[src/rtl/bcd_step_counter_pkg.sv]
// Shared constants for the two-digit BCD step counter: digit width,
// seven-segment patterns (active-low, bit 0 = segment a) and digit saturation.
package bcd_step_counter_pkg;

   localparam int DIGIT_W = 4;

   localparam logic [6:0] SEG_0     = 7'b1000000;
   localparam logic [6:0] SEG_1     = 7'b1111001;
   localparam logic [6:0] SEG_2     = 7'b0100100;
   localparam logic [6:0] SEG_3     = 7'b0110000;
   localparam logic [6:0] SEG_4     = 7'b0011001;
   localparam logic [6:0] SEG_5     = 7'b0010010;
   localparam logic [6:0] SEG_6     = 7'b0000010;
   localparam logic [6:0] SEG_7     = 7'b1111000;
   localparam logic [6:0] SEG_8     = 7'b0000000;
   localparam logic [6:0] SEG_9     = 7'b0010000;
   localparam logic [6:0] SEG_BLANK = 7'b1111111;

   // Clamp a loaded digit into the BCD range so count never holds A-F.
   function automatic logic [DIGIT_W-1:0] sat9(input logic [DIGIT_W-1:0] d);
      return (d > 4'd9) ? 4'd9 : d;
   endfunction

endpackage

[src/rtl/bcd_step_counter_seg7_dec.sv]
// Combinational BCD digit to seven-segment decode; non-BCD inputs show blank.
module seg7_dec
   import bcd_step_counter_pkg::*;
#(
   parameter int ACTIVE_LOW_SEG = 1
) (
   input  logic [DIGIT_W-1:0] digit,
   output logic [6:0]         seg
);

   logic [6:0] pat;

   always_comb begin
      pat = SEG_BLANK;
      case (digit)
         4'd0: pat = SEG_0;
         4'd1: pat = SEG_1;
         4'd2: pat = SEG_2;
         4'd3: pat = SEG_3;
         4'd4: pat = SEG_4;
         4'd5: pat = SEG_5;
         4'd6: pat = SEG_6;
         4'd7: pat = SEG_7;
         4'd8: pat = SEG_8;
         4'd9: pat = SEG_9;
         default: pat = SEG_BLANK;
      endcase
      seg = (ACTIVE_LOW_SEG != 0) ? pat : ~pat;
   end

endmodule

[src/rtl/bcd_step_counter.sv]
// Two-digit BCD up/down counter stepped by rising edges of the divided clock,
// with registered seven-segment outputs for both digits.
module bcd_step_counter
   import bcd_step_counter_pkg::*;
#(
   parameter int ACTIVE_LOW_SEG = 1
) (
   input  logic       clk,
   input  logic       clr,
   input  logic       clk_1,
   input  logic       en,
   input  logic       up,
   input  logic       load,
   input  logic [7:0] load_val,
   output logic [7:0] count,
   output logic       wrap,
   output logic [6:0] hex0,
   output logic [6:0] hex1
);

   localparam logic [6:0] SEG_RESET = (ACTIVE_LOW_SEG != 0) ? SEG_0 : ~SEG_0;

   logic               clk_1_d;
   logic               step;
   logic [DIGIT_W-1:0] ones, tens, ones_n, tens_n;
   logic               wrap_n;
   logic [6:0]         dec0, dec1;

   assign step = clk_1 & ~clk_1_d;
   assign ones = count[3:0];
   assign tens = count[7:4];

   always_comb begin
      ones_n = ones;
      tens_n = tens;
      wrap_n = 1'b0;
      if (up) begin
         if (ones == 4'd9) begin
            ones_n = '0;
            if (tens == 4'd9) begin
               tens_n = '0;
               wrap_n = 1'b1;
            end else begin
               tens_n = tens + 4'd1;
            end
         end else begin
            ones_n = ones + 4'd1;
         end
      end else begin
         if (ones == 4'd0) begin
            ones_n = 4'd9;
            if (tens == 4'd0) begin
               tens_n = 4'd9;
               wrap_n = 1'b1;
            end else begin
               tens_n = tens - 4'd1;
            end
         end else begin
            ones_n = ones - 4'd1;
         end
      end
   end

   seg7_dec #(.ACTIVE_LOW_SEG(ACTIVE_LOW_SEG)) u_dec0 (.digit(ones), .seg(dec0));
   seg7_dec #(.ACTIVE_LOW_SEG(ACTIVE_LOW_SEG)) u_dec1 (.digit(tens), .seg(dec1));

   // clk_1_d resets high so a clk_1 already high at release is not an edge.
   always_ff @(posedge clk) begin
      if (clr) begin
         clk_1_d <= 1'b1;
         count   <= '0;
         wrap    <= 1'b0;
         hex0    <= SEG_RESET;
         hex1    <= SEG_RESET;
      end else begin
         clk_1_d <= clk_1;
         hex0    <= dec0;
         hex1    <= dec1;
         wrap    <= 1'b0;
         if (load) begin
            count <= {sat9(load_val[7:4]), sat9(load_val[3:0])};
         end else if (step && en) begin
            count <= {tens_n, ones_n};
            wrap  <= wrap_n;
         end
      end
   end

endmodule

[config.mk]
export PLATFORM = ihp-sg13g2
export DESIGN_NAME = bcd_step_counter
export DESIGN_NICKNAME = d
export VERILOG_FILES = /design/src/rtl/bcd_step_counter_pkg.sv /design/src/rtl/bcd_step_counter_seg7_dec.sv /design/src/rtl/bcd_step_counter.sv
export SDC_FILE = /design/constraint.sdc
export NUM_CORES = 1
export LEC_CHECK = 0
export ABC_AREA = 1
export BUFFER_PORTS_ARGS = -buffer_cell sg13g2_buf_4
export CAP_MARGIN = 20
export CORE_ASPECT_RATIO = 1.2
export CORE_UTILIZATION = 48
export CTS_CLUSTER_SIZE = 6
export DETAILED_ROUTE_END_ITERATION = 8
export PLACE_DENSITY = 0.76
export SYNTH_ARGS = -nofsm -noshare
export SYNTH_HDL_FRONTEND = slang
export SYNTH_SLANG_ARGS = --single-unit
[constraint.sdc]
create_clock -name clk -period 0.95 [get_ports clk]
set_input_delay 0.1425 -clock clk [delete_from_list [all_inputs] [get_ports clk]]
set_output_delay 0.1425 -clock clk [all_outputs]
set_load 0.005 [all_outputs]
==> results.md, run 1 <==
- Status: finished clean
- Fillers: 275
- Most used cell, CP: nand2_1
- Die area: 11500 sq um
- Clock Root Buffer: buf_4
- Post-synthesis sequential area ratio: 0.472
- Crit path largest cell delay: 200 ps
- Worst R2R Start: count[6]
- Crit path buf inv count: 1
- Antenna violations before repair: 0
- Crit path launch type: register
- Die width: 101 microns
- Min Clock Period, post-route: 922 ps
- Lkg Pwr: 95.2 nW
- Most frequent cell after synthesis: nand2_1
- Endpoints failing hold: 0
- Starting Density: 0.505
- Storage element area: 1190 sq um
- Post-synth top area cell: dfrbpq_1
- Yosys warns: 1
- Vias in the first global route: 1368
- Mapped Cells: 184
- Nets@finish: 299
- Max Fclk: 1080 MHz
- WL per Instance: 17.8 microns
- # DRC: 0
- Tap Cells: 0
- CTS Hold Bufs: 0
- DP HPWL: 4080 microns
- Num CTS Buffers: 5
- Finished Core Util: 0.740
- IO Port Bufs: 36
- Clk_skew: 7.43 ps
- Crit path max-delay family: simple AND/OR/NAND/NOR gates
- Largest net degree at the start of global routing: 9
- Tot Pwr: 2.44 mW
- Placer Congestion: 0.514
- Peak supply drop: 4.62 mV
- WL Metal4: 75 microns
- Max_cap viols: 0
- Drt via density: 5.02
- Worst skew pair latency: 200 ps
- Req. time, crit path: 1040 ps
- Post-synth top area share: 0.472
- Metal3 routed WL: 2150 microns
- Mapped Area: 2490 sq um
- Library cells used by synthesis: 21
- P&R area growth vs syn: 46.7%
- Syn avg cell area: 13.5 sq um
- Cells along the critical path: buf_4 -> nand3_1 -> xnor2_1 -> nand2_1 -> nand2_1 -> nor2_2 -> nor2_1
- Worst setup EP type: register
- Diode count: 0
- Count of pins over their slew limit: 0
- GRT overflow: 0
- DRT antenna net count: 0
- Clk buf depth: 2
- Synth top area cells: dfrbpq_1, a21oi_1, nand2_1
- CORE AREA: 4940 sq um
- Synth Flop Type: dfrbpq_1
- First-pass GRT wire length: 7730 microns
- Worst Hold Class: input port to register
- Hold_sp: clk_1
- WP data arrival: 1010 ps
- Post-route cell area: 3650 sq um
- H-tree depth: 2
- Pins over their fanout limit: 0
- Clk sink count: 24
- Synth Register Bits: 24
- Post-Place Cell Area: 3410 sq um
- Clock slew at reported path FFs: 50 ps
- Final Setup Violations: 0
- Share of cells above drive strength 1: 0.294
- Hold_ws: 109 ps
- TritonRoute pass-1 iters: 4
- GRT Total Usage: 0.0626
- Slowest CP cell: dfrbpq_2
- I/O Pins: 37
- TNS Setup: 0 ps
- Power Density: 667 nW/um^2
- CP startpoint: count[6]
- DRT iter0 DRCs: 42
- Crit path kind: register to register
- Period utilisation layout: 0.970
- Die height: 114 microns
- Multi-input gate area: 1220 sq um
- CTS tree: built
- DR vias: 1436
- Metal2 WL: 2860 microns
- Relative slew slack: 0.916
- Row count: 20
- Post-synth top cells: nand2_1, a21oi_1, dfrbpq_1
- Setup repair after global routing missed its margin: true
- CP max FO: 7
- Worst-margin pin slew: 212 ps
- WL final: 5080 microns
-- final timing paths --
path | depth (start not counted) | endpoint | slack (ps)
setup / recovery | 7 | count[7] | 30
hold / removal | 3 | clk_1_d | 110
setup reg to reg | 7 | count[7] | 30
hold reg to reg | 3 | wrap | 340
-- cell type report --
class	count	share of cell area
Inverter	22	0.0377
Multi-Input combinational cell	134	0.335
Clock buffer	8	0.0258
Sequential cell	24	0.326
Tie cell	24	0.0477
Timing Repair Buffer	74	0.228
-- registers in the layout, summed over array words and instances (netlist names) --
register,count
hex0,7
hex1,7
count,8
clk_1_d,1
wrap,1
-- where the power goes --
group | switching, mW | internal [mW]
sequential | 0.0284 | 1.47
clock | 0.219 | 0.230
combinational | 0.248 | 0.243
total | 0.495 | 1.94
-- metal layers --
| layer | part of all wire | track usage |
|---|---|---|
| Metal2 | 0.56 | 0.157 |
| Metal4 | 0.015 | 0 |
| Metal5 | 0 | 0 |
| Metal3 | 0.42 | 0.0991 |
-- layout by cell type (no fill, tap or decap), types with 5 or more instances in the layout --
| cell | instances |
|---|---|
| dfrbpq_1 | 16 |
| nor2_2 | 5 |
| nor2_1 | 20 |
| o21ai_1 | 14 |
| buf_4 | 45 |
| inv_1 | 16 |
| nor3_1 | 6 |
| tiehi | 24 |
| dfrbpq_2 | 8 |
| nand2_1 | 24 |
| a21oi_1 | 26 |
| nand3_1 | 11 |
| buf_1 | 34 |
| nand2_2 | 10 |
-- cell families after synthesis --
kind of cell,count (synthesis),synth area share
AND/OR/NAND/NOR,89,0.292
AO/OA/AOI/OAI,42,0.154
buffers and inverters,25,0.0619
flip-flops,24,0.472
XOR/XNOR,3,0.0175
other,1,0.00291
-- tightest hold or removal path: stages --
cell and delay (ps):
buf_4 60, inv_1 30, nand2_1 30
-- repair_timing --
item	CTS	global route
setup buffers	1	3
pin swaps	1	7
setup endpoints to repair	4	10
gates resized for setup	2	32
-- metrics by stage --
| step | setup WS [ps] | std cells |
|---|---|---|
| floorplan | -5.17 | 207 |
| global placement | -8.83 | 274 |
| detailed placement | -26.2 | 274 |
| CTS | 3.02 | 283 |
| global route | -39.9 | 286 |
| finish | 28.2 | 286 |
Power figures use the tool's default switching activity.
==> run 2: changes to the inputs <==
--- a/config.mk
+++ b/config.mk
@@ -7,8 +7,8 @@
 export LEC_CHECK = 0
 export ABC_AREA = 1
 export BUFFER_PORTS_ARGS = -buffer_cell sg13g2_buf_4
-export CAP_MARGIN = 20
 export CORE_ASPECT_RATIO = 1.2
+export CORE_MARGIN = 20
 export CORE_UTILIZATION = 48
 export CTS_CLUSTER_SIZE = 6
 export DETAILED_ROUTE_END_ITERATION = 8
==> run 2 against run 1 <==
  * The run now ends with setup timing unresolved
  * Critical endpoint is now count[5]
  * Register-to-register slack worse by 60 ps
  * Highest routed layer unchanged
  * Largest cell class unchanged
  * Count of clock-buffer cells in the layout unchanged
  * Sequential cell count did not move
==> results.md, run 2 (synthesized netlist as in run 1, its figures left out) <==
- Period utilisation layout: 1.03
- Clk_skew: 7.30 ps
- Post-Place Cell Area: 3460 sq um
- Largest reg by FF count: count
- Top Registers: count x8, hex0 x7, hex1 x7
- DR vias: 1492
- Clock slew at reported path FFs: 50 ps
- Worst Reg2Reg Path Length in Cells: 8
- P&R area growth vs syn: 50.8%
- Post-route cell area: 3760 sq um
- Worst skew pair latency: 200 ps
- TritonRoute pass-1 iters: 4
- Worst setup endpoint: count[5]
- Tap Cells: 0
- Nets@finish: 311
- Die width: 106 microns
- Largest register FFs: 8
- Endpoints failing hold: 0
- Largest net degree at the start of global routing: 9
- Crit path kind: register to register
- CTS tree: built
- Hold_ws: 103 ps
- Clock Root Buffer: buf_4
- IO Port Bufs: 36
- Count of pins over their slew limit: 0
- DP HPWL: 4040 microns
- Diode count: 0
- Power Density: 658 nW/um^2
- Commonest cells after routing, fill and taps aside: buf_1, buf_4, nand2_1, a21oi_1, tiehi
- Min Clock Period, post-route: 981 ps
- CTS Hold Bufs: 0
- WL final: 5340 microns
- Share of cells above drive strength 1: 0.265
- Die height: 119 microns
- GRT Total Usage: 0.0598
- Die area: 12600 sq um
- Clk sink count: 24
- WP data arrival: 1070 ps
- Critical R2R Capture: count[5]
- Reg-to-reg setup timing slack: -30 ps
- Antenna violations before repair: 0
- Fillers: 259
- CP startpoint: count[1]
- Most common cell after layout, fill and taps aside: buf_1
- H-tree depth: 2
- Worst setup EP type: register
- Worst-margin pin slew: 170 ps
- First-pass GRT wire length: 8360 microns
- Storage element area: 1180 sq um
- I/O Pins: 37
- Pins over their fanout limit: 0
- Final Setup Violations: 3
- Num CTS Buffers: 5
- Worst Hold Class: input port to register
- CORE AREA: 4940 sq um
- Final setup margin: -31.5 ps
- Status: complete, but fails checks
- Drt via density: 5.01
- # DRC: 0
- Max Fclk: 1020 MHz
- Peak supply drop: 5.54 mV
- Relative slew slack: 0.932
- Tot Pwr: 2.47 mW
- Req. time, crit path: 1040 ps
- Worst R2R Start: count[1]
- Setup repair after global routing missed its margin: true
- DRT antenna net count: 0
- Lkg Pwr: 92.1 nW
- Cell Count, Final, Fillers Out: 298
- Crit path launch type: register
- CP max FO: 4
- Clk buf depth: 2
- Failing checks: setup timing
- Vias in the first global route: 1501
- DRT iter0 DRCs: 36
- Multi-input gate area: 1220 sq um
- WL per Instance: 17.9 microns
- Starting Density: 0.505
- Placed insts: 281
- GRT overflow: 0
- Placer Congestion: 0.527
- Row count: 20
- Max_cap viols: 0
-- run 2: cell types whose count changed in the layout (fill, tap and decap cells not counted), moves of 3 or more --
cell      previous run  this run
buf_1               34        44
nand2_1             24        27
dfrbpq_1            16        19
nand2_2             10         7
dfrbpq_2             8         5
-- run 2: report_power, final --
part	total, mW	switching [mW]	internal, mW
Combinational	0.525	0.260	0.265
Sequential	1.49	0.0269	1.47
Clock	0.452	0.223	0.230
-- run 2: worst min path at each step --
stage | from | end | cells past startpoint
2_1_floorplan | clk_1 | clk_1_d | 2
3_3_place_gp | clk_1 | clk_1_d | 3
3_5_place_dp | clk_1 | clk_1_d | 3
4_1_cts | clk_1 | clk_1_d | 3
5_1_grt | clk_1 | clk_1_d | 3
6_report | clk_1 | clk_1_d | 3
-- run 2: repair_timing --
item | in CTS | in global routing
setup buffers | 2 | 7
pin swaps | 1 | 12
endpoints found under the setup margin | 2 | 14
resized for setup | 1 | 29
-- run 2: final cells by class --
type | count | share of cell area
clock buffer | 8 | 0.0251
tie | 24 | 0.0464
multi-input combinational | 134 | 0.326
timing repair buffer | 86 | 0.251
inverter | 22 | 0.0367
sequential | 24 | 0.315
-- run 2: layer usage --
metal   vias up  GRT usage  share of wire  wire, microns
Metal4        0          0          0.045            238
Metal5        -          0              0              0
Metal1      823          -              -              -
Metal2      637      0.155           0.54           2910
Metal3       32     0.0917           0.41           2190
-- run 2: critical path: stages, from the launching register on --
cell and delay [ps]:
dfrbpq_2 190, nor2_2 100, nand3_1 150, nand2_2 60
nand3_1 100, buf_4 110, buf_2 80, nand2_1 40
a21oi_1 60
-- run 2: stage by stage --
stage / worst slack [ps] / TNS, ps / util
3_5_place_dp: 1.09 / 0 / 0.701
6_report: -31.5 / -70.1 / 0.761
5_1_grt: -93.3 / -564 / 0.761
4_1_cts: 3.23 / 0 / 0.724
2_1_floorplan: -5.17 / -5.17 / -
3_3_place_gp: 11.0 / 0 / 0.701
